This run uses the IHP SG13G2 PDK with a modified .lib file. The gates' delay, capacitance and power values were changed, so the results differ from those of the original IHP SG13G2. The other PDK files (.lef, .gds, wire RC) are unchanged.

## config.mk

```make
export PLATFORM = ihp-sg13g2
export DESIGN_NAME = imm_extend_pipe_flat
export DESIGN_NICKNAME = d
export VERILOG_FILES = /design/src/rtl/cpu_pkg.sv /design/src/rtl/imm_extend_pipe_if.sv /design/src/rtl/imm_ext_func.sv /design/src/rtl/imm_extend_pipe.sv /design/src/flat_wrapper.sv
export SDC_FILE = /design/constraint.sdc
export NUM_CORES = 1
export LEC_CHECK = 0
export BUFFER_PORTS_ARGS = -buffer_cell sg13g2_buf_4
export CAP_MARGIN = 20
export CELL_PAD_IN_SITES_DETAIL_PLACEMENT = 0
export CELL_PAD_IN_SITES_GLOBAL_PLACEMENT = 1
export CORE_MARGIN = 17
export CORE_UTILIZATION = 43
export DETAILED_ROUTE_END_ITERATION = 16
export HOLD_SLACK_MARGIN = 0.05
export LIB_FILES = /design/modified/sg13g2_stdcell_typ_1p20V_25C.lib
export PLACE_DENSITY = 0.78
export SLEW_MARGIN = 25
export SYNTH_ARGS = -nofsm -noshare
export SYNTH_HDL_FRONTEND = slang
export SYNTH_HIERARCHICAL = 1
export SYNTH_SLANG_ARGS = --single-unit
```

## constraint.sdc

```tcl
create_clock -name clk -period 0.9 [get_ports clk]
set_clock_uncertainty 0.1 [all_clocks]
set_input_delay 0.09 -clock clk [delete_from_list [all_inputs] [get_ports clk]]
set_output_delay 0.09 -clock clk [all_outputs]
set_load 0.01 [all_outputs]
```

## src/rtl/cpu_pkg.sv

```systemverilog
// Shared core constants: immediate-extension mode encodings and default widths.
package cpu_pkg;

    localparam logic [1:0] EXT_SIGN   = 2'b00;
    localparam logic [1:0] EXT_ZERO   = 2'b01;
    localparam logic [1:0] EXT_UPPER  = 2'b10;
    localparam logic [1:0] EXT_BRANCH = 2'b11;

    localparam int unsigned IMM_W  = 16;
    localparam int unsigned DATA_W = 32;

endpackage

```

## src/rtl/imm_extend_pipe_if.sv

```systemverilog
// Decode-to-execute immediate bus: input beat, flush and result beat.
// master = the stage driving beats and consuming results, slave = the extension unit.
interface imm_extend_pipe_if
    import cpu_pkg::*;
#(
    parameter int unsigned IN_W  = IMM_W,
    parameter int unsigned OUT_W = DATA_W,
    parameter int unsigned TAG_W = 5
);

    logic             in_valid;
    logic             in_ready;
    logic [IN_W-1:0]  in_imm;
    logic [1:0]       in_mode;
    logic [TAG_W-1:0] in_tag;
    logic             flush;
    logic             out_valid;
    logic             out_ready;
    logic [OUT_W-1:0] out_data;
    logic [TAG_W-1:0] out_tag;

    modport master (
        output in_valid, in_imm, in_mode, in_tag, flush, out_ready,
        input  in_ready, out_valid, out_data, out_tag
    );

    modport slave (
        input  in_valid, in_imm, in_mode, in_tag, flush, out_ready,
        output in_ready, out_valid, out_data, out_tag
    );

endinterface

```

## src/rtl/imm_ext_func.sv

```systemverilog
// Combinational immediate extender; also used directly by the single-cycle core path.
module imm_ext_func
    import cpu_pkg::*;
#(
    parameter int unsigned IN_W  = IMM_W,
    parameter int unsigned OUT_W = DATA_W
) (
    input  logic [IN_W-1:0]  imm,
    input  logic [1:0]       mode,
    output logic [OUT_W-1:0] result
);

    logic [OUT_W-1:0] sext;

    // Select the extension; BRANCH drops the top two bits of the sign-extended value.
    always_comb begin
        sext   = {{(OUT_W-IN_W){imm[IN_W-1]}}, imm};
        result = sext;
        case (mode)
            EXT_SIGN:   result = sext;
            EXT_ZERO:   result = {{(OUT_W-IN_W){1'b0}}, imm};
            EXT_UPPER:  result = {imm, {(OUT_W-IN_W){1'b0}}};
            EXT_BRANCH: result = {sext[OUT_W-3:0], 2'b00};
        endcase
    end

endmodule

```

## src/rtl/imm_extend_pipe.sv

```systemverilog
// Pipelined immediate extender with valid/ready backpressure, flush and a sideband tag.
module imm_extend_pipe
    import cpu_pkg::*;
#(
    parameter int unsigned IN_W   = IMM_W,
    parameter int unsigned OUT_W  = DATA_W,
    parameter int unsigned STAGES = 1,
    parameter int unsigned TAG_W  = 5
) (
    input logic               clk,
    input logic               rst_n,
    imm_extend_pipe_if.slave  bus
);

    if (IN_W < 2 || OUT_W < IN_W + 2 || STAGES < 1 || STAGES > 3) begin : g_param_check
        $error("imm_extend_pipe: illegal IN_W/OUT_W/STAGES combination");
    end

    logic [OUT_W-1:0]  ext_data;
    logic [STAGES-1:0] advance;

    logic             valid_q [STAGES];
    logic [OUT_W-1:0] data_q  [STAGES];
    logic [TAG_W-1:0] tag_q   [STAGES];

    logic             src_valid [STAGES];
    logic [OUT_W-1:0] src_data  [STAGES];
    logic [TAG_W-1:0] src_tag   [STAGES];

    imm_ext_func #(
        .IN_W  (IN_W),
        .OUT_W (OUT_W)
    ) u_ext (
        .imm    (bus.in_imm),
        .mode   (bus.in_mode),
        .result (ext_data)
    );

    // A stage may load when it is empty or its contents move on; chained back from the output.
    always_comb begin
        advance = '0;
        advance[STAGES-1] = !valid_q[STAGES-1] || bus.out_ready;
        for (int k = int'(STAGES) - 2; k >= 0; k--) begin
            advance[k] = !valid_q[k] || advance[k+1];
        end
    end

    for (genvar k = 0; k < STAGES; k++) begin : g_stage
        if (k == 0) begin : g_src
            // While stage 0 may load and flush is low, in_ready is high, so in_valid is the transfer.
            assign src_valid[k] = bus.in_valid;
            assign src_data[k]  = ext_data;
            assign src_tag[k]   = bus.in_tag;
        end else begin : g_src
            assign src_valid[k] = valid_q[k-1];
            assign src_data[k]  = data_q[k-1];
            assign src_tag[k]   = tag_q[k-1];
        end

        // Stage register: flush drops valids only; payload loads only on an advance with a beat.
        always_ff @(posedge clk or negedge rst_n) begin
            if (!rst_n) begin
                valid_q[k] <= 1'b0;
                data_q[k]  <= '0;
                tag_q[k]   <= '0;
            end else if (bus.flush) begin
                valid_q[k] <= 1'b0;
            end else if (advance[k]) begin
                valid_q[k] <= src_valid[k];
                if (src_valid[k]) begin
                    data_q[k] <= src_data[k];
                    tag_q[k]  <= src_tag[k];
                end
            end
        end
    end

    assign bus.in_ready  = !bus.flush && advance[0];
    assign bus.out_valid = valid_q[STAGES-1];
    assign bus.out_data  = data_q[STAGES-1];
    assign bus.out_tag   = tag_q[STAGES-1];

endmodule

```

## src/flat_wrapper.sv

```systemverilog
// flat-port wrapper written by rule: the top's interface ports become plain ports
module imm_extend_pipe_flat import cpu_pkg::*;
#(
    parameter int unsigned IN_W   = IMM_W,
    parameter int unsigned OUT_W  = DATA_W,
    parameter int unsigned STAGES = 1,
    parameter int unsigned TAG_W  = 5
)
  (clk, rst_n, bus_in_valid, bus_in_imm, bus_in_mode, bus_in_tag, bus_flush, bus_out_ready, bus_in_ready, bus_out_valid, bus_out_data, bus_out_tag);
  imm_extend_pipe_if #(.IN_W(IN_W), .OUT_W(OUT_W), .TAG_W(TAG_W)) bus_i ();
  input logic clk;
  input logic rst_n;
  input wire logic [$bits(bus_i.in_valid)-1:0] bus_in_valid;
  input wire logic [$bits(bus_i.in_imm)-1:0] bus_in_imm;
  input wire logic [$bits(bus_i.in_mode)-1:0] bus_in_mode;
  input wire logic [$bits(bus_i.in_tag)-1:0] bus_in_tag;
  input wire logic [$bits(bus_i.flush)-1:0] bus_flush;
  input wire logic [$bits(bus_i.out_ready)-1:0] bus_out_ready;
  output wire logic [$bits(bus_i.in_ready)-1:0] bus_in_ready;
  output wire logic [$bits(bus_i.out_valid)-1:0] bus_out_valid;
  output wire logic [$bits(bus_i.out_data)-1:0] bus_out_data;
  output wire logic [$bits(bus_i.out_tag)-1:0] bus_out_tag;
  assign bus_i.in_valid = bus_in_valid;
  assign bus_i.in_imm = bus_in_imm;
  assign bus_i.in_mode = bus_in_mode;
  assign bus_i.in_tag = bus_in_tag;
  assign bus_i.flush = bus_flush;
  assign bus_i.out_ready = bus_out_ready;
  assign bus_in_ready = bus_i.in_ready;
  assign bus_out_valid = bus_i.out_valid;
  assign bus_out_data = bus_i.out_data;
  assign bus_out_tag = bus_i.out_tag;
  imm_extend_pipe #(.IN_W(IN_W), .OUT_W(OUT_W), .STAGES(STAGES), .TAG_W(TAG_W)) u_core (.clk(clk), .rst_n(rst_n), .bus(bus_i));
endmodule
```

## ihp-sg13g2_excerpts/config.mk

```make
# From ihp-sg13g2/config.mk (excerpt)
# A value set with ?= is a default, which the design's own settings replace.
export DONT_USE_CELLS += \
sg13g2_lgcp_1 \
sg13g2_sighold \
sg13g2_slgcp_1 \
sg13g2_dfrbp_2
export IO_PLACER_V ?= Metal2
export IO_PLACER_H ?= Metal3
export MIN_ROUTING_LAYER    ?= Metal2
export MAX_ROUTING_LAYER    ?= Metal5
```

## ihp-sg13g2_excerpts/tech.lef

```lef
# From ihp-sg13g2/lef/sg13g2_tech.lef (excerpt)
LAYER Metal1
  TYPE ROUTING ;
  DIRECTION HORIZONTAL ;
  PITCH 0.42 ;
  WIDTH 0.16 ;
END Metal1
LAYER Metal2
  TYPE ROUTING ;
  DIRECTION VERTICAL ;
  PITCH 0.48 ;
  WIDTH 0.20 ;
END Metal2
LAYER Metal3
  TYPE ROUTING ;
  DIRECTION HORIZONTAL ;
  PITCH 0.42 ;
  WIDTH 0.20 ;
END Metal3
LAYER Metal4
  TYPE ROUTING ;
  DIRECTION VERTICAL ;
  PITCH 0.48 ;
  WIDTH 0.20 ;
END Metal4
LAYER Metal5
  TYPE ROUTING ;
  DIRECTION HORIZONTAL ;
  PITCH 0.42 ;
  WIDTH 0.20 ;
END Metal5
# From ihp-sg13g2/lef/sg13g2_stdcell.lef (excerpt)
SITE CoreSite
  CLASS CORE ;
  SIZE 0.48 BY 3.78 ;
END CoreSite
```

## ihp-sg13g2_excerpts/setRC.tcl

```tcl
# From ihp-sg13g2/setRC.tcl (excerpt)
# kohm/um and pF/um, for estimates until the routed wires are extracted.
set_layer_rc -layer Metal2 -resistance 2.53519E-03 -capacitance 1.69121E-04
set_layer_rc -layer Metal3 -resistance 1.54329E-03 -capacitance 1.82832E-04
set_layer_rc -layer Metal4 -resistance 6.31424E-04 -capacitance 1.66454E-04
set_layer_rc -layer Metal5 -resistance 6.84051E-04 -capacitance 8.57431E-05
set_wire_rc -signal -resistance 2.07259E-03 -capacitance 1.73072E-04
set_wire_rc -clock -resistance 2.48603E-03 -capacitance 1.44812E-04
```

## ihp-sg13g2_excerpts/modified/cells.lib

```liberty
/* modified .lib: these are not the original PDK's values */
/* Excerpt of the modified library that the flow read. Cells: for some kinds of gate, the type with
   the most total area after synthesis (run 1). It also covers part of the worst setup path after
   synthesis (run 1). Delay tables are given for some arcs of that path, cut to the rows and columns
   near its slews and loads. Of an arc's conditions, only those that set its delay on the path are
   kept. The other tables are samples, cut to their first index points. Everything else is left out.
   */
/* /design/modified/sg13g2_stdcell_typ_1p20V_25C.lib (modified) */
library (sg13g2_stdcell_typ_1p20V_25C) {
  delay_model : table_lookup;
  capacitive_load_unit (1,pf);
  leakage_power_unit : "1pW";
  time_unit : "1ns";
  voltage_unit : "1V";
  nom_voltage : 1.2;
  power_lut_template (POWER_7x7ds1) {
    variable_1 : input_transition_time;
    variable_2 : total_output_net_capacitance;
  }
  lu_table_template (TIMING_DELAY_7x7ds1) {
    variable_1 : input_net_transition;
    variable_2 : total_output_net_capacitance;
  }
  power_lut_template (passive_POWER_7x1ds1) {
    variable_1 : input_transition_time;
  }
  cell (sg13g2_a21o_1) {
    area : 12.7008;
    cell_leakage_power : 231.112;
    pin (X) {
      direction : "output";
      function : "((A1*A2)+B1)";
      timing () {
        related_pin : "A1";
        timing_sense : positive_unate;
        timing_type : combinational;
        cell_rise (TIMING_DELAY_7x7ds1) {
          index_1 ("0.0186, 0.0966, 0.174");
          index_2 ("0.001, 0.0234, 0.039");
          values ( \
            "0.0557304, 0.104507, 0.134876", \
            "0.0804837, 0.129347, 0.159701", \
            "0.0980262, 0.147664, 0.178042" \
          );
        }
      }
      internal_power () {
        related_pin : "B1";
        rise_power (POWER_7x7ds1) {
          index_1 ("0.0186, 0.0966, 0.174");
          index_2 ("0.001, 0.0234, 0.039");
          values ( \
            "0.00853627, 0.00910464, 0.0091066", \
            "0.00804999, 0.00853236, 0.00871551", \
            "0.00805966, 0.00838091, 0.00840211" \
          );
        }
      }
    }
    pin (A1) {
      direction : "input";
      capacitance : 0.00358721;
    }
    pin (A2) {
      direction : "input";
      capacitance : 0.00370569;
    }
    pin (B1) {
      direction : "input";
      capacitance : 0.00347375;
    }
  }
  cell (sg13g2_and3_1) {
    area : 12.7008;
    cell_leakage_power : 255.192;
    pin (X) {
      direction : "output";
      function : "(A*B*C)";
      timing () {
        related_pin : "A";
        timing_sense : positive_unate;
        timing_type : combinational;
        cell_rise (TIMING_DELAY_7x7ds1) {
          index_1 ("0.0186, 0.0966");
          index_2 ("0.001, 0.0234");
          values ( \
            "0.0881024, 0.162198", \
            "0.119266, 0.193862" \
          );
        }
      }
    }
    pin (A) {
      direction : "input";
      capacitance : 0.00261179;
    }
    pin (B) {
      direction : "input";
      capacitance : 0.00258984;
    }
    pin (C) {
      direction : "input";
      capacitance : 0.00259815;
    }
  }
  cell (sg13g2_buf_16) {
    area : 45.36;
    cell_leakage_power : 2521.41;
    pin (X) {
      direction : "output";
      function : "A";
    }
    pin (A) {
      direction : "input";
      capacitance : 0.0243814;
    }
  }
  cell (sg13g2_buf_8) {
    area : 23.5872;
    pin (X) {
      direction : "output";
      function : "A";
      timing () {
        related_pin : "A";
        timing_sense : positive_unate;
        timing_type : combinational;
        cell_rise (TIMING_DELAY_7x7ds1) {
          index_1 ("0.0186, 0.0966");
          index_2 ("0.001, 0.1872");
          values ( \
            "0.0497247, 0.114553", \
            "0.0833739, 0.149249" \
          );
        }
      }
    }
    pin (A) {
      direction : "input";
      capacitance : 0.0122491;
    }
  }
  cell (sg13g2_dfrbpq_1) {
    area : 48.9888;
    cell_leakage_power : 842.351;
    pin (Q) {
      direction : "output";
      function : "IQ";
      timing () {
        related_pin : "CLK";
        timing_sense : non_unate;
        timing_type : rising_edge;
        cell_fall (TIMING_DELAY_7x7ds1) {
          index_1 ("0.0186, 0.0966");
          index_2 ("0.001, 0.0234");
          values ( \
            "0.132685, 0.179841", \
            "0.165029, 0.212294" \
          );
        }
      }
    }
    pin (CLK) {
      direction : "input";
      capacitance : 0.00412682;
      internal_power () {
        rise_power (passive_POWER_7x1ds1) {
          index_1 ("0.0186, 0.0966, 0.174");
          values ( \
            "0.0107154, 0.0103407, 0.0103663" \
          );
        }
      }
    }
    pin (D) {
      direction : "input";
      capacitance : 0.00211523;
    }
    pin (RESET_B) {
      direction : "input";
      capacitance : 0.00757912;
    }
    ff (IQ,IQN) {
      clear : "RESET_B'";
      clocked_on : "CLK";
      next_state : "D";
    }
  }
  cell (sg13g2_inv_1) {
    area : 5.4432;
    cell_leakage_power : 91.9847;
    pin (Y) {
      direction : "output";
      function : "!(A)";
      timing () {
        related_pin : "A";
        timing_sense : negative_unate;
        timing_type : combinational;
        cell_rise (TIMING_DELAY_7x7ds1) {
          index_1 ("0.0186, 0.0966, 0.174");
          index_2 ("0.001, 0.0234");
          values ( \
            "0.0141896, 0.0585789", \
            "0.027485, 0.0878915", \
            "0.0341269, 0.111111" \
          );
        }
      }
    }
    pin (A) {
      direction : "input";
      capacitance : 0.00349829;
    }
  }
  cell (sg13g2_mux2_1) {
    area : 18.144;
    cell_leakage_power : 266.046;
    pin (X) {
      direction : "output";
      function : "(!S*A0)+(S*A1)";
      timing () {
        related_pin : "S";
        timing_sense : negative_unate;
        timing_type : combinational;
        when : "(A0 * !A1)";
        cell_fall (TIMING_DELAY_7x7ds1) {
          index_1 ("0.0186, 0.0966");
          index_2 ("0.001, 0.0234, 0.039");
          values ( \
            "0.0831642, 0.12281, 0.144487", \
            "0.103195, 0.142798, 0.164548" \
          );
        }
      }
      internal_power () {
        related_pin : "S";
        rise_power (POWER_7x7ds1) {
          index_1 ("0.0186, 0.0966");
          index_2 ("0.001, 0.0234");
          values ( \
            "0.0129798, 0.013524", \
            "0.0128492, 0.0133658" \
          );
        }
      }
    }
    pin (A0) {
      direction : "input";
      capacitance : 0.00311422;
    }
    pin (A1) {
      direction : "input";
      capacitance : 0.00323076;
    }
    pin (S) {
      direction : "input";
      capacitance : 0.00565635;
    }
  }
  cell (sg13g2_nand2b_1) {
    area : 9.072;
    cell_leakage_power : 145.338;
    pin (Y) {
      direction : "output";
      function : "!(!A_N*B)";
      timing () {
        related_pin : "A_N";
        timing_sense : positive_unate;
        timing_type : combinational;
        cell_rise (TIMING_DELAY_7x7ds1) {
          index_1 ("0.0186, 0.0966");
          index_2 ("0.001, 0.0234, 0.039");
          values ( \
            "0.0505272, 0.114036, 0.156251", \
            "0.0828779, 0.14694, 0.189337" \
          );
        }
      }
    }
    pin (A_N) {
      direction : "input";
      capacitance : 0.00253366;
    }
    pin (B) {
      direction : "input";
      capacitance : 0.00341867;
    }
  }
  cell (sg13g2_nor2b_1) {
    area : 9.072;
    cell_leakage_power : 278.752;
    pin (Y) {
      direction : "output";
      function : "!(A+!B_N)";
    }
    pin (A) {
      direction : "input";
      capacitance : 0.00312812;
    }
    pin (B_N) {
      direction : "input";
      capacitance : 0.00242455;
    }
  }
  cell (sg13g2_nor3_2) {
    area : 16.3296;
    pin (Y) {
      direction : "output";
      function : "!(A+B+C)";
      timing () {
        related_pin : "C";
        timing_sense : negative_unate;
        timing_type : combinational;
        cell_rise (TIMING_DELAY_7x7ds1) {
          index_1 ("0.0186, 0.0966");
          index_2 ("0.001, 0.0468");
          values ( \
            "0.0337975, 0.185074", \
            "0.050755, 0.206472" \
          );
        }
      }
    }
    pin (A) {
      direction : "input";
      capacitance : 0.00616287;
    }
    pin (B) {
      direction : "input";
      capacitance : 0.00615443;
    }
    pin (C) {
      direction : "input";
      capacitance : 0.00596188;
    }
  }
}
```

# results with the modified .lib
-- The excerpt's cells in the synthesized netlist (run 1)
- instances and area (library cell ; number ; area (um^2)):
    dfrbpq_1 ; 38 ; 1861.6
    mux2_1 ; 45 ; 816.5
    a21o_1 ; 29 ; 368.3
    nor2b_1 ; 16 ; 145.2
    buf_16 ; 3 ; 136.1
    buf_8 ; 4 ; 94.3
    and3_1 ; 2 ; 25.4
    nor3_2 ; 1 ; 16.3
    inv_1 ; 2 ; 10.9
    nand2b_1 ; 1 ; 9.1
    types not in the excerpt (7) ; 20 ; 266.7
    all cells ; 161 ; 3750.4

-- Worst setup path after synthesis (run 1), arc by arc
No wires, ideal clock.
- path type: reg-to-reg
- launch clock arrival: 0.0000 ns
- arc by arc (library cell ; arc ; edges ; slew at the input (ns) ; output load (pF) ; cell delay (ns) ; output arrival (ns)):
    dfrbpq_1 ; CLK -> Q ; rise -> fall ; 0.0000 ; 0.0128 ; 0.1498 ; 0.1498
    nor2b_2 ; B_N -> Y ; fall -> fall ; 0.0416 ; 0.0119 ; 0.0695 ; 0.2193
    nor3_2 ; C -> Y ; fall -> rise ; 0.0267 ; 0.0124 ; 0.0735 ; 0.2928
    buf_8 ; A -> X ; rise -> rise ; 0.0831 ; 0.1143 ; 0.1175 ; 0.4103
    buf_16 ; A -> X ; rise -> rise ; 0.0629 ; 0.0571 ; 0.0788 ; 0.4892
    mux2_1 ; S -> X ; rise -> fall ; 0.0267 ; 0.0021 ; 0.0872 ; 0.5764
- data arrival time: 0.5764 ns
- data required time: 0.6988 ns
- setup slack: 0.1224 ns

# results with the modified .lib
==> impl_metrics.sql, run 1 <==
INSERT INTO impl_metrics (metric_group, metric, value, unit) VALUES
('outcome', 'status', 'complete, no violations', ''),
('synthesis', 'netlist_top_cells_area', 'dfrbpq_1 (50%), mux2_1 (22%), a21o_1 (9.8%)', ''),
('floorplan', 'num_io_pins', '67', ''),
('setup_path', 'setup.reg_to_reg.worst_slack', '0.05', 'ns'),
('synthesis', 'postSynthCellCount', '161', ''),
('sta', 'final-max-slew-violation-count', '0', ''),
('sta', 'fin_crit_sh', '95.9', '%'),
('placement', 'portbufs', '66', ''),
('clock_network', 'cts_tree', 'built', ''),
('clock_network', 'cts.reportedPaths.clkPinSlew', '0.04', 'ns'),
('layout', 'number_of_nets_in_the_layout', '302', ''),
('synthesis', 'synth_area', '3750', 'um^2'),
('floorplan', 'die-height', '127', 'um'),
('grt', 'grt_max_degree', '9', ''),
('placement', 'finalWeightedCongestion', '0.536', ''),
('drt', 'antenna_left', '0', ''),
('drt', 'routed_wirelength', '7400', 'um'),
('drt', 'routed_wire_length_per_instance', '27.0', 'um'),
('drt', 'detail_route.first_pass.iterations', '4', ''),
('grt', 'grt_pass1_vias', '1694', ''),
('setup_path', 'timing.critical_path.arrival', '0.88', 'ns'),
('sta', 'timing.setup.tns', '0', 'ns'),
('setup_path', 'critical_path.slowest_cell', 'dlygate4sd3_1', ''),
('floorplan', 'core_area', '8400', 'um^2'),
('setup_path', 'cp.required', '0.92', 'ns'),
('layout', 'antenna_cells_inserted', '0', ''),
('synthesis', 'synth_top_cells_by_count', 'mux2_1 (45), dfrbpq_1 (38), a21o_1 (29)', ''),
('floorplan', 'placementRows', '24', ''),
('flow_run', 'maxCapViolations', '0', ''),
('hold_path', 'min-delay-start', 'bus_in_imm[15]', ''),
('synthesis', 'yosysMostFrequentCell', 'mux2_1', ''),
('clock_network', 'clockRootBuffer', 'buf_4', ''),
('setup_path', 'rr_worst_depth', '4', ''),
('sta', 'setup_viol_count_final', '0', ''),
('placement', 'hpwlAfterDp', '5880', 'um'),
('drt', 'drc_violations', '0', ''),
('clock_network', 'cts_buffers', '9', ''),
('synthesis', 'synth_nets', '189', ''),
('synthesis', 'post_synthesis_area_per_instance', '23.3', 'um^2'),
('drt', 'vias_per_cell', '5.42', ''),
('setup_path', 'crit-reg2reg-launch', 'u_core/bus.out_valid', ''),
('setup_path', 'critPathCaptureType', 'flop', ''),
('floorplan', 'dieArea', '16200', 'um^2'),
('synthesis', 'synth.distinct_cells', '17', ''),
('clock_network', 'cts_htree_levels', '3', ''),
('sta', 'period_needed', '0.863', 'ns'),
('clock_network', 'clock_latency', '0.22', 'ns'),
('synthesis', 'ys_seq_area_share', '49.6', '%'),
('grt', 'gr-usage-all-layers', '6.70', '%'),
('synthesis', 'synthDominantAreaCellType', 'dfrbpq_1', ''),
('pwr', 'pwr_density_cell', '880', 'nW/um^2'),
('sta', 'max_freq', '1.16', 'GHz'),
('synthesis', 'synth_largest_type_area_fraction', '49.6', '%'),
('grt', 'grt_pass1_wl', '11600', 'um'),
('pwr', 'vdd.ir_drop.worst', '10.8', 'mV'),
('floorplan', 'floorplan.tapcells', '0', ''),
('drt', 'dr.first_iter.drc_count', '70', ''),
('hold_path', 'worst_hold_depth', '4', ''),
('drt', 'vias', '1484', ''),
('floorplan', 'initial_core_util', '44.6', '%'),
('synthesis', 'postSynth.topFlopCell', 'dfrbpq_1', ''),
('setup_path', 'critPathMaxFanout', '8', ''),
('grt', 'initial_antenna_violation_count', '0', ''),
('setup_path', 'crit_path_kind', 'in2reg', ''),
('setup_path', 'rr_endpoint', 'u_core/bus.out_valid', ''),
('setup_path', 'crit_chain', 'dlygate4sd3_1 -> buf_4 -> inv_1 -> buf_2 -> a21o_1 -> mux2_1', ''),
('clock_network', 'cts.sinks', '38', ''),
('pwr', 'leakage', '381', 'nW'),
('layout', 'final_layout_size_suffix_gt1_share', '36.9', '%'),
('sta', 'slew-limit-headroom', '94.4', '%'),
('layout', 'finish.utilization', '62.4', '%');
[worst max-delay path: cells and delay by family]
| kind | cells | cell delay, ns |
|---|---|---|
| AOI/OAI and AO/OA | 1 | 0.09 |
| buffers and inverters | 4 | 0.65 |
| muxes | 1 | 0.05 |
[metrics by stage]
step                      cells  power (W)  setup slack (ns)  cell area [um^2]  hold slack [ns]
after floorplan             161    0.00324             0.122              3750           0.0360
after global placement      239    0.00375            0.0756              4700            0.110
after detailed placement    239    0.00376            0.0501              4700            0.113
after CTS                   274    0.00466            0.0203              5240           0.0548
after global routing        274    0.00480           0.00587              5240           0.0545
final                       274    0.00462            0.0372              5240           0.0631
[registers in the layout, summed over array words and instances (netlist names)]
| signal | cells |
|---|---|
| u_core/bus.out_data | 32 |
| u_core/bus.out_valid | 1 |
| u_core/bus.out_tag | 5 |
[placed cells by master, fill, tap and decap left out]
cell and n:
a21o_1 29, and2_1 2, and3_1 2, buf_1 11
buf_2 10, buf_4 77, buf_8 5, dfrbpq_1 38
dlygate4sd3_1 24, inv_1 2, mux2_1 45, mux2_2 7
nand2b_1 1, nor2_1 3, nor2b_1 16, nor2b_2 1
nor3_2 1
[how the worst max path moves through the flow]
| stage | startpoint | end | depth (start not counted) |
|---|---|---|---|
| 4_1_cts | bus_in_mode[0] | u_core/bus.out_data[5] | 6 |
| 2_1_floorplan | u_core/bus.out_valid | u_core/bus.out_data[0] | 5 |
| 3_3_place_gp | u_core/bus.out_valid | u_core/bus.out_data[24] | 5 |
| 6_report | bus_in_mode[0] | u_core/bus.out_data[27] | 6 |
| 3_5_place_dp | u_core/bus.out_valid | u_core/bus.out_data[5] | 5 |
| 5_1_grt | u_core/bus.out_valid | u_core/bus.out_data[4] | 5 |
[power by group]
part           internal (W)  switching (W)
sequential          0.00257       0.000136
clock              0.000345       0.000485
combinational      0.000715       0.000365
total               0.00363       0.000985
[routing by layer]
layer | up-vias | GRT usage, % | wire [um]
Metal1 | 820 | - | -
Metal2 | 653 | 16.7 | 4000
Metal3 | 11 | 10.8 | 3370
Metal4 | 0 | 0 | 25
Metal5 | - | 0 | 0
[timing repair]
item                                    CTS  global route
hold buffers                             24             0
resized for setup                         0             2
setup buffers                             0             0
endpoints found under the setup margin    0             9
hold endpoints to repair                 33             0
[cell families after synthesis]
kind of cell	after synthesis	synth area share [%]
flip-flops	38	49.6
AND/OR/NAND/NOR	26	6.63
multiplexers	52	25.5
AO/OA/AOI/OAI	29	9.82
buffers and inverters	16	8.42
[cell type report]
| class | count | area, um^2 |
|---|---|---|
| fill | 403 | 3160 |
| sequential | 38 | 1860 |
| timing repair buffer | 116 | 1650 |
| multi-input combinational | 107 | 1570 |
| clock buffer | 11 | 149 |
| inverter | 2 | 10.9 |
Power figures use the tool's default switching activity.
==> run 2: changes to the inputs <==
--- a/config.mk
+++ b/config.mk
@@ -15,6 +15,7 @@
 export HOLD_SLACK_MARGIN = 0.05
 export LIB_FILES = /design/modified/sg13g2_stdcell_typ_1p20V_25C.lib
 export PLACE_DENSITY = 0.78
+export SETUP_SLACK_MARGIN = 0.05
 export SLEW_MARGIN = 25
 export SYNTH_ARGS = -nofsm -noshare
 export SYNTH_HDL_FRONTEND = slang
# results with the modified .lib
==> run 2 against run 1 <==
Against the previous run:
- fmax increased by 1.3%
- register-to-register slack about the same
- core utilization increased by 1.8 points
- critical path type is now reg2reg
- critical path depth unchanged
- die area unchanged
- sequential share of layout area decreased by 0.96 points
- clock power about the same
- power increased by 0.64%
- worst setup slack improved by 0.011 ns
- wire length increased by 2.1%
- flip-flop and latch count unchanged
- global-route usage about the same
==> impl_metrics.sql, run 2 (synthesized netlist as in run 1, its figures left out) <==
INSERT INTO impl_metrics (metric_group, metric, value, unit) VALUES
('floorplan', 'num_io_pins', '67', ''),
('setup_path', 'critPathCaptureType', 'flop', ''),
('flow_run', 'maxCapViolations', '0', ''),
('drt', 'metal3_wirelength', '3430', 'um'),
('drt', 'drc_violations', '0', ''),
('layout', 'largest_register_ffs', '32', ''),
('placement', 'place_ws', '0.0501', 'ns'),
('sta', 'rsz0062_at_grt', 'yes', ''),
('placement', 'hpwlAfterDp', '5880', 'um'),
('clock_network', 'total_of_hold_buffers_inserted_after_clock_tree_synthesis', '24', ''),
('clock_network', 'clock_path_buffers', '2', ''),
('clock_network', 'cts_tree', 'built', ''),
('floorplan', 'core_area', '8400', 'um^2'),
('clock_network', 'clock_latency', '0.22', 'ns'),
('layout', 'final_layout_size_suffix_gt1_share', '36.5', '%'),
('pwr', 'pwr_density_cell', '861', 'nW/um^2'),
('hold_path', 'hold-path-endpoint', 'u_core/bus.out_valid', ''),
('drt', 'vias', '1513', ''),
('sta', 'final-max-slew-violation-count', '0', ''),
('sta', 'slew-limit-headroom', '93.5', '%'),
('setup_path', 'timing.critical_path.arrival', '0.88', 'ns'),
('pwr', 'vdd.ir_drop.worst', '7.99', 'mV'),
('floorplan', 'placementRows', '24', ''),
('clock_network', 'cts_htree_levels', '3', ''),
('setup_path', 'crit_path_kind', 'reg2reg', ''),
('sta', 'max_freq', '1.17', 'GHz'),
('clock_network', 'cts_buffers', '9', ''),
('pwr', 'leakage', '376', 'nW'),
('grt', 'grt_pass1_wl', '11600', 'um'),
('sta', 'pins_over_their_fanout_limit', '0', ''),
('sta', 'worst_slack_setup_final', '0.0485', 'ns'),
('layout', 'final.fill_count', '391', ''),
('grt', 'global_route.overflow_total', '0', ''),
('setup_path', 'worstSetupStartpointType', 'flop', ''),
('hold_path', 'min-delay-start', 'bus_out_ready', ''),
('setup_path', 'worst_setup_path_startpoint', 'u_core/bus.out_valid', ''),
('floorplan', 'dieArea', '16200', 'um^2'),
('layout', 'number_of_nets_in_the_layout', '310', ''),
('clock_network', 'clockRootBuffer', 'buf_4', ''),
('grt', 'gr-usage-all-layers', '6.69', '%'),
('clock_network', 'cts.sinks', '38', ''),
('drt', 'vias_per_cell', '5.37', ''),
('layout', 'antenna_cells_inserted', '0', ''),
('placement', 'finalWeightedCongestion', '0.536', ''),
('grt', 'initial_antenna_violation_count', '0', ''),
('floorplan', 'die_width', '127', 'um'),
('placement', 'dpl_cell_area', '4700', 'um^2'),
('clock_network', 'cts.reportedPaths.clkPinSlew', '0.04', 'ns'),
('layout', 'multi_input_area', '1570', 'um^2'),
('floorplan', 'initial_core_util', '44.6', '%'),
('outcome', 'status', 'complete, no violations', ''),
('layout', 'finish.instance_area', '5390', 'um^2'),
('drt', 'detail_route.first_pass.iterations', '4', ''),
('layout', 'leading_cell_types_in_the_layout_fill_and_taps_excluded', 'buf_4 (76), mux2_1 (45), dfrbpq_1 (37)', ''),
('hold_path', 'worstHoldPathType', 'in2reg', ''),
('placement', 'portbufs', '66', ''),
('setup_path', 'rr_worst_depth', '6', ''),
('grt', 'grt_max_degree', '9', ''),
('setup_path', 'setup.reg_to_reg.worst_slack', '0.05', 'ns'),
('floorplan', 'floorplan.tapcells', '0', ''),
('hold_path', 'worst_hold_depth', '5', ''),
('sta', 'report.final.hold_viol_count', '0', ''),
('sta', 'tightest_slew', '0.164', 'ns'),
('layout', 'layout.cells.most_common', 'buf_4', ''),
('drt', 'dr.first_iter.drc_count', '70', ''),
('drt', 'routed_wire_length_per_instance', '26.8', 'um'),
('sta', 'fin_crit_sh', '94.6', '%'),
('grt', 'grt_pass1_vias', '1696', ''),
('setup_path', 'cp.required', '0.93', 'ns'),
('setup_path', 'rr_endpoint', 'u_core/bus.out_data[24]', ''),
('drt', 'route.layer.metal2.wl', '4110', 'um'),
('drt', 'antenna_left', '0', ''),
('drt', 'wl_metal4', '6', 'um'),
('drt', 'routed_wirelength', '7550', 'um'),
('sta', 'fin_hold_ws', '0.000306', 'ns'),
('setup_path', 'critPathMaxFanout', '7', ''),
('layout', 'growth_of_design_area_from_synthesis_to_finish', '43.8', '%'),
('layout', 'ff_latch_area', '1860', 'um^2'),
('sta', 'period_needed', '0.852', 'ns'),
('setup_path', 'crit-reg2reg-launch', 'u_core/bus.out_valid', ''),
('floorplan', 'die-height', '127', 'um'),
('sta', 'setup_viol_count_final', '0', ''),
('sta', 'timing.setup.tns', '0', 'ns');
## run 2: cell count changes in the layout (fill, tap and decap cells not counted), sizes merged
cell | previous run | this run
buf | 103 | 111
## run 2: worst max-delay path: stages, from the launching register on
cell and delay, ns:
dfrbpq_2 0.16, nor2b_2 0.07, nor3_2 0.08, buf_2 0.10, buf_8 0.08, buf_16 0.07
mux2_2 0.10
## run 2: worst max path at each step
stage,endpoint,slack (ns)
floorplan,u_core/bus.out_data[0],0.12
global placement,u_core/bus.out_data[24],0.08
detailed placement,u_core/bus.out_data[5],0.05
CTS,u_core/bus.out_data[24],0.04
global route,u_core/bus.out_data[26],0.01
finish,u_core/bus.out_data[24],0.05
## run 2: power breakdown
part	switching (W)	internal, W
registers	0.000136	0.00257
logic	0.000373	0.000736
clock network	0.000484	0.000345
total	0.000993	0.00365
## run 2: layout make-up
cell class	instances	area share [%]
Inverter	2	0.202
Multi-Input combinational cell	107	29.2
Clock buffer	11	2.76
Timing Repair Buffer	124	33.3
Sequential cell	38	34.5
## run 2: timing repair
item | 4_1_cts | 5_1_grt
gates resized for setup | 0 | 7
setup endpoints to repair | 9 | 24
hold endpoints to repair | 33 | 1
setup buffers | 0 | 8
gates cloned | 0 | 0
## run 2: per-layer routing
layer	vias up	part of all wire [%]	GRT usage (%)
Metal2	673	54	16.6
Metal3	5	45	10.8
Metal1	835	-	-
Metal5	-	0	0
Metal4	0	0.079	0
## run 2: per-stage QoR
step | power (W) | std cells | utilization (%)
2_1_floorplan | 0.00324 | 161 | -
3_3_place_gp | 0.00375 | 239 | 55.9
3_5_place_dp | 0.00376 | 239 | 55.9
4_1_cts | 0.00466 | 274 | 62.3
5_1_grt | 0.00483 | 282 | 64.2
6_report | 0.00465 | 282 | 64.2
==> run 3: changes to the inputs <==
==> constraint.sdc (replaced) <==
create_clock -name clk -period 0.91 [get_ports clk]
set_clock_uncertainty 0.1 [all_clocks]
set_input_delay 0.091 -clock clk [delete_from_list [all_inputs] [get_ports clk]]
set_output_delay 0.091 -clock clk [all_outputs]
set_load 0.01 [all_outputs]
# results with the modified .lib
==> run 3 against run 2 <==
Against the previous run:
- fmax fell by 2.4%
- combinational power is essentially flat
- critical path depth fell by 1
- design area down 0.84%
- first-iteration DRC count shrank 10%
- core utilization is 0.54 points lower
- critical endpoint is now u_core/bus.out_data[2]
- largest power group unchanged
==> impl_metrics.sql, run 3 (synthesized netlist as in run 1, its figures left out) <==
INSERT INTO impl_metrics (metric_group, metric, value, unit) VALUES
('outcome', 'status', 'complete, no violations', ''),
('placement', 'finalWeightedCongestion', '0.536', ''),
('sta', 'worst_slack_setup_final', '0.0374', 'ns'),
('clock_network', 'cts_htree_levels', '3', ''),
('setup_path', 'worst_setup_path_startpoint', 'u_core/bus.out_valid', ''),
('setup_path', 'crit_path_kind', 'reg2reg', ''),
('floorplan', 'floorplan.tapcells', '0', ''),
('drt', 'vias', '1558', ''),
('sta', 'rsz0062_at_grt', 'yes', ''),
('setup_path', 'crit-reg2reg-launch', 'u_core/bus.out_valid', ''),
('setup_path', 'rr_endpoint', 'u_core/bus.out_data[2]', ''),
('layout', 'number_of_nets_in_the_layout', '310', ''),
('setup_path', 'critical_path.slowest_cell', 'dfrbpq_2', ''),
('placement', 'hpwlAfterDp', '6080', 'um'),
('layout', 'largest_register_ffs', '32', ''),
('grt', 'grt_pass1_vias', '1727', ''),
('hold_path', 'min-delay-start', 'bus_out_ready', ''),
('grt', 'grt_max_degree', '9', ''),
('pwr', 'vdd.ir_drop.worst', '5.35', 'mV'),
('sta', 'max_freq', '1.15', 'GHz'),
('layout', 'antenna_cells_inserted', '0', ''),
('placement', 'placedCellCount', '239', ''),
('placement', 'place_ws', '0.0302', 'ns'),
('grt', 'initial_antenna_violation_count', '0', ''),
('placement', 'dpl_cell_area', '4680', 'um^2'),
('grt', 'gr-usage-all-layers', '7.09', '%'),
('setup_path', 'critical_path_cell_count', '5', ''),
('setup_path', 'crit_chain', 'nor2b_2 -> nor3_2 -> buf_4 -> buf_8 -> mux2_1', ''),
('setup_path', 'critPathMaxFanout', '8', ''),
('clock_network', 'cts_buffers', '9', ''),
('grt', 'grt_pass1_wl', '12200', 'um'),
('clock_network', 'cts.reportedPaths.clkPinSlew', '0.04', 'ns'),
('setup_path', 'timing.critical_path.arrival', '0.90', 'ns'),
('drt', 'routed_wirelength', '7950', 'um'),
('clock_network', 'clock_latency', '0.22', 'ns'),
('layout', 'final-instance-count-excl-fill', '282', ''),
('floorplan', 'dieArea', '16200', 'um^2'),
('sta', 'report.final.hold_viol_count', '0', ''),
('pwr', 'pwr_density_cell', '860', 'nW/um^2'),
('drt', 'drc_violations', '0', ''),
('clock_network', 'clock_path_buffers', '2', ''),
('layout', 'final_layout_size_suffix_gt1_share', '36.2', '%'),
('setup_path', 'rr_worst_depth', '5', ''),
('drt', 'dr.first_iter.drc_count', '63', ''),
('pwr', 'leakage', '371', 'nW'),
('floorplan', 'num_io_pins', '67', ''),
('setup_path', 'crit_end', 'u_core/bus.out_data[2]', ''),
('sta', 'pins_over_their_fanout_limit', '0', ''),
('setup_path', 'critical-path-top-delay-family', 'simple AND/OR/NAND/NOR gates', ''),
('drt', 'routed_wire_length_per_instance', '28.2', 'um'),
('floorplan', 'initial_core_util', '44.6', '%'),
('grt', 'global_route.overflow_total', '0', ''),
('layout', 'finish.instance_area', '5350', 'um^2'),
('clock_network', 'clockRootBuffer', 'buf_4', ''),
('setup_path', 'cp.required', '0.93', 'ns'),
('floorplan', 'core_area', '8400', 'um^2'),
('hold_path', 'worstHoldPathType', 'in2reg', ''),
('clock_network', 'cts_tree', 'built', ''),
('sta', 'fin_crit_sh', '95.9', '%'),
('floorplan', 'die-height', '127', 'um'),
('setup_path', 'setup.reg_to_reg.worst_slack', '0.04', 'ns'),
('clock_network', 'cts.sinks', '38', ''),
('floorplan', 'die_width', '127', 'um'),
('clock_network', 'total_of_hold_buffers_inserted_after_clock_tree_synthesis', '25', ''),
('pwr', 'power', '0.00460', 'W'),
('drt', 'detail_route.first_pass.iterations', '4', ''),
('floorplan', 'placementRows', '24', ''),
('setup_path', 'critical-path-max-stage-delay', '0.16', 'ns'),
('sta', 'tightest_slew', '0.216', 'ns'),
('setup_path', 'critPathCaptureType', 'flop', ''),
('sta', 'setup_viol_count_final', '0', ''),
('layout', 'growth_of_design_area_from_synthesis_to_finish', '42.6', '%'),
('layout', 'finish.utilization', '63.6', '%'),
('flow_run', 'maxCapViolations', '0', ''),
('drt', 'vias_per_cell', '5.52', ''),
('sta', 'period_needed', '0.873', 'ns'),
('setup_path', 'worst-path-buf-inv', '2', ''),
('sta', 'slew-limit-headroom', '91.4', '%'),
('sta', 'final-max-slew-violation-count', '0', ''),
('setup_path', 'worstSetupStartpointType', 'flop', ''),
('drt', 'antenna_left', '0', ''),
('layout', 'leading_cell_types_in_the_layout_fill_and_taps_excluded', 'buf_4 (77), mux2_1 (45), dfrbpq_1 (37)', ''),
('layout', 'layout.cells.most_common', 'buf_4', ''),
('placement', 'portbufs', '66', '');
[run 3: cell count changes in the layout (fill, tap and decap cells not counted)]
cell,before,now
buf_16,3,1
buf_2,10,9
buf_4,76,77
buf_8,4,5
dlygate4sd3_1,24,25
[run 3: repair_timing]
item                                    4_1_cts  5_1_grt
setup buffers                                 0        7
endpoints found under the setup margin       22       29
endpoints found under the hold margin        33        1
resized for setup                             1        7
pin swaps                                     0        1
[run 3: metrics by stage]
step / hold slack (ns) / setup TNS (ns)
final: 0.0217 / 0
after global routing: 0.00198 / -0.0318
after CTS: -0.0440 / 0
after detailed placement: 0.115 / 0
after global placement: 0.111 / 0
after floorplan: 0.0370 / 0
[run 3: area by class of cell]
type,count,area (um^2)
Multi-Input combinational cell,107,1570
Timing Repair Buffer,124,1750
Inverter,2,10.9
Sequential cell,38,1860
Clock buffer,11,149
Fill cell,415,3060
[run 3: where the power goes]
group | switching [W] | internal, W
clock network | 0.000489 | 0.000341
registers | 0.000128 | 0.00254
logic | 0.000379 | 0.000720
total | 0.000996 | 0.00360
[run 3: worst register-to-register path, stage delays in order (launching register included)]
cell and delay [ns]:
dfrbpq_2 0.16, nor2b_2 0.07, nor3_2 0.14, buf_4 0.13
buf_8 0.08, mux2_1 0.10
[run 3: worst min-delay path by stage]
stage / to / slack (ns) / depth (start not counted)
6_report: u_core/bus.out_valid / 0.02 / 5
5_1_grt: u_core/bus.out_valid / 0.002 / 5
4_1_cts: u_core/bus.out_valid / -0.04 / 4
3_5_place_dp: u_core/bus.out_valid / 0.12 / 2
3_3_place_gp: u_core/bus.out_valid / 0.11 / 2
2_1_floorplan: u_core/bus.out_valid / 0.04 / 1
[run 3: metal layers]
layer   vias to the layer above  track usage [%]  wire length (um)
Metal2                      712             18.6              4490
Metal3                       12             10.7              3440
Metal4                        0                0                18
Metal5                        -                0                 0
Metal1                      834                -                 -
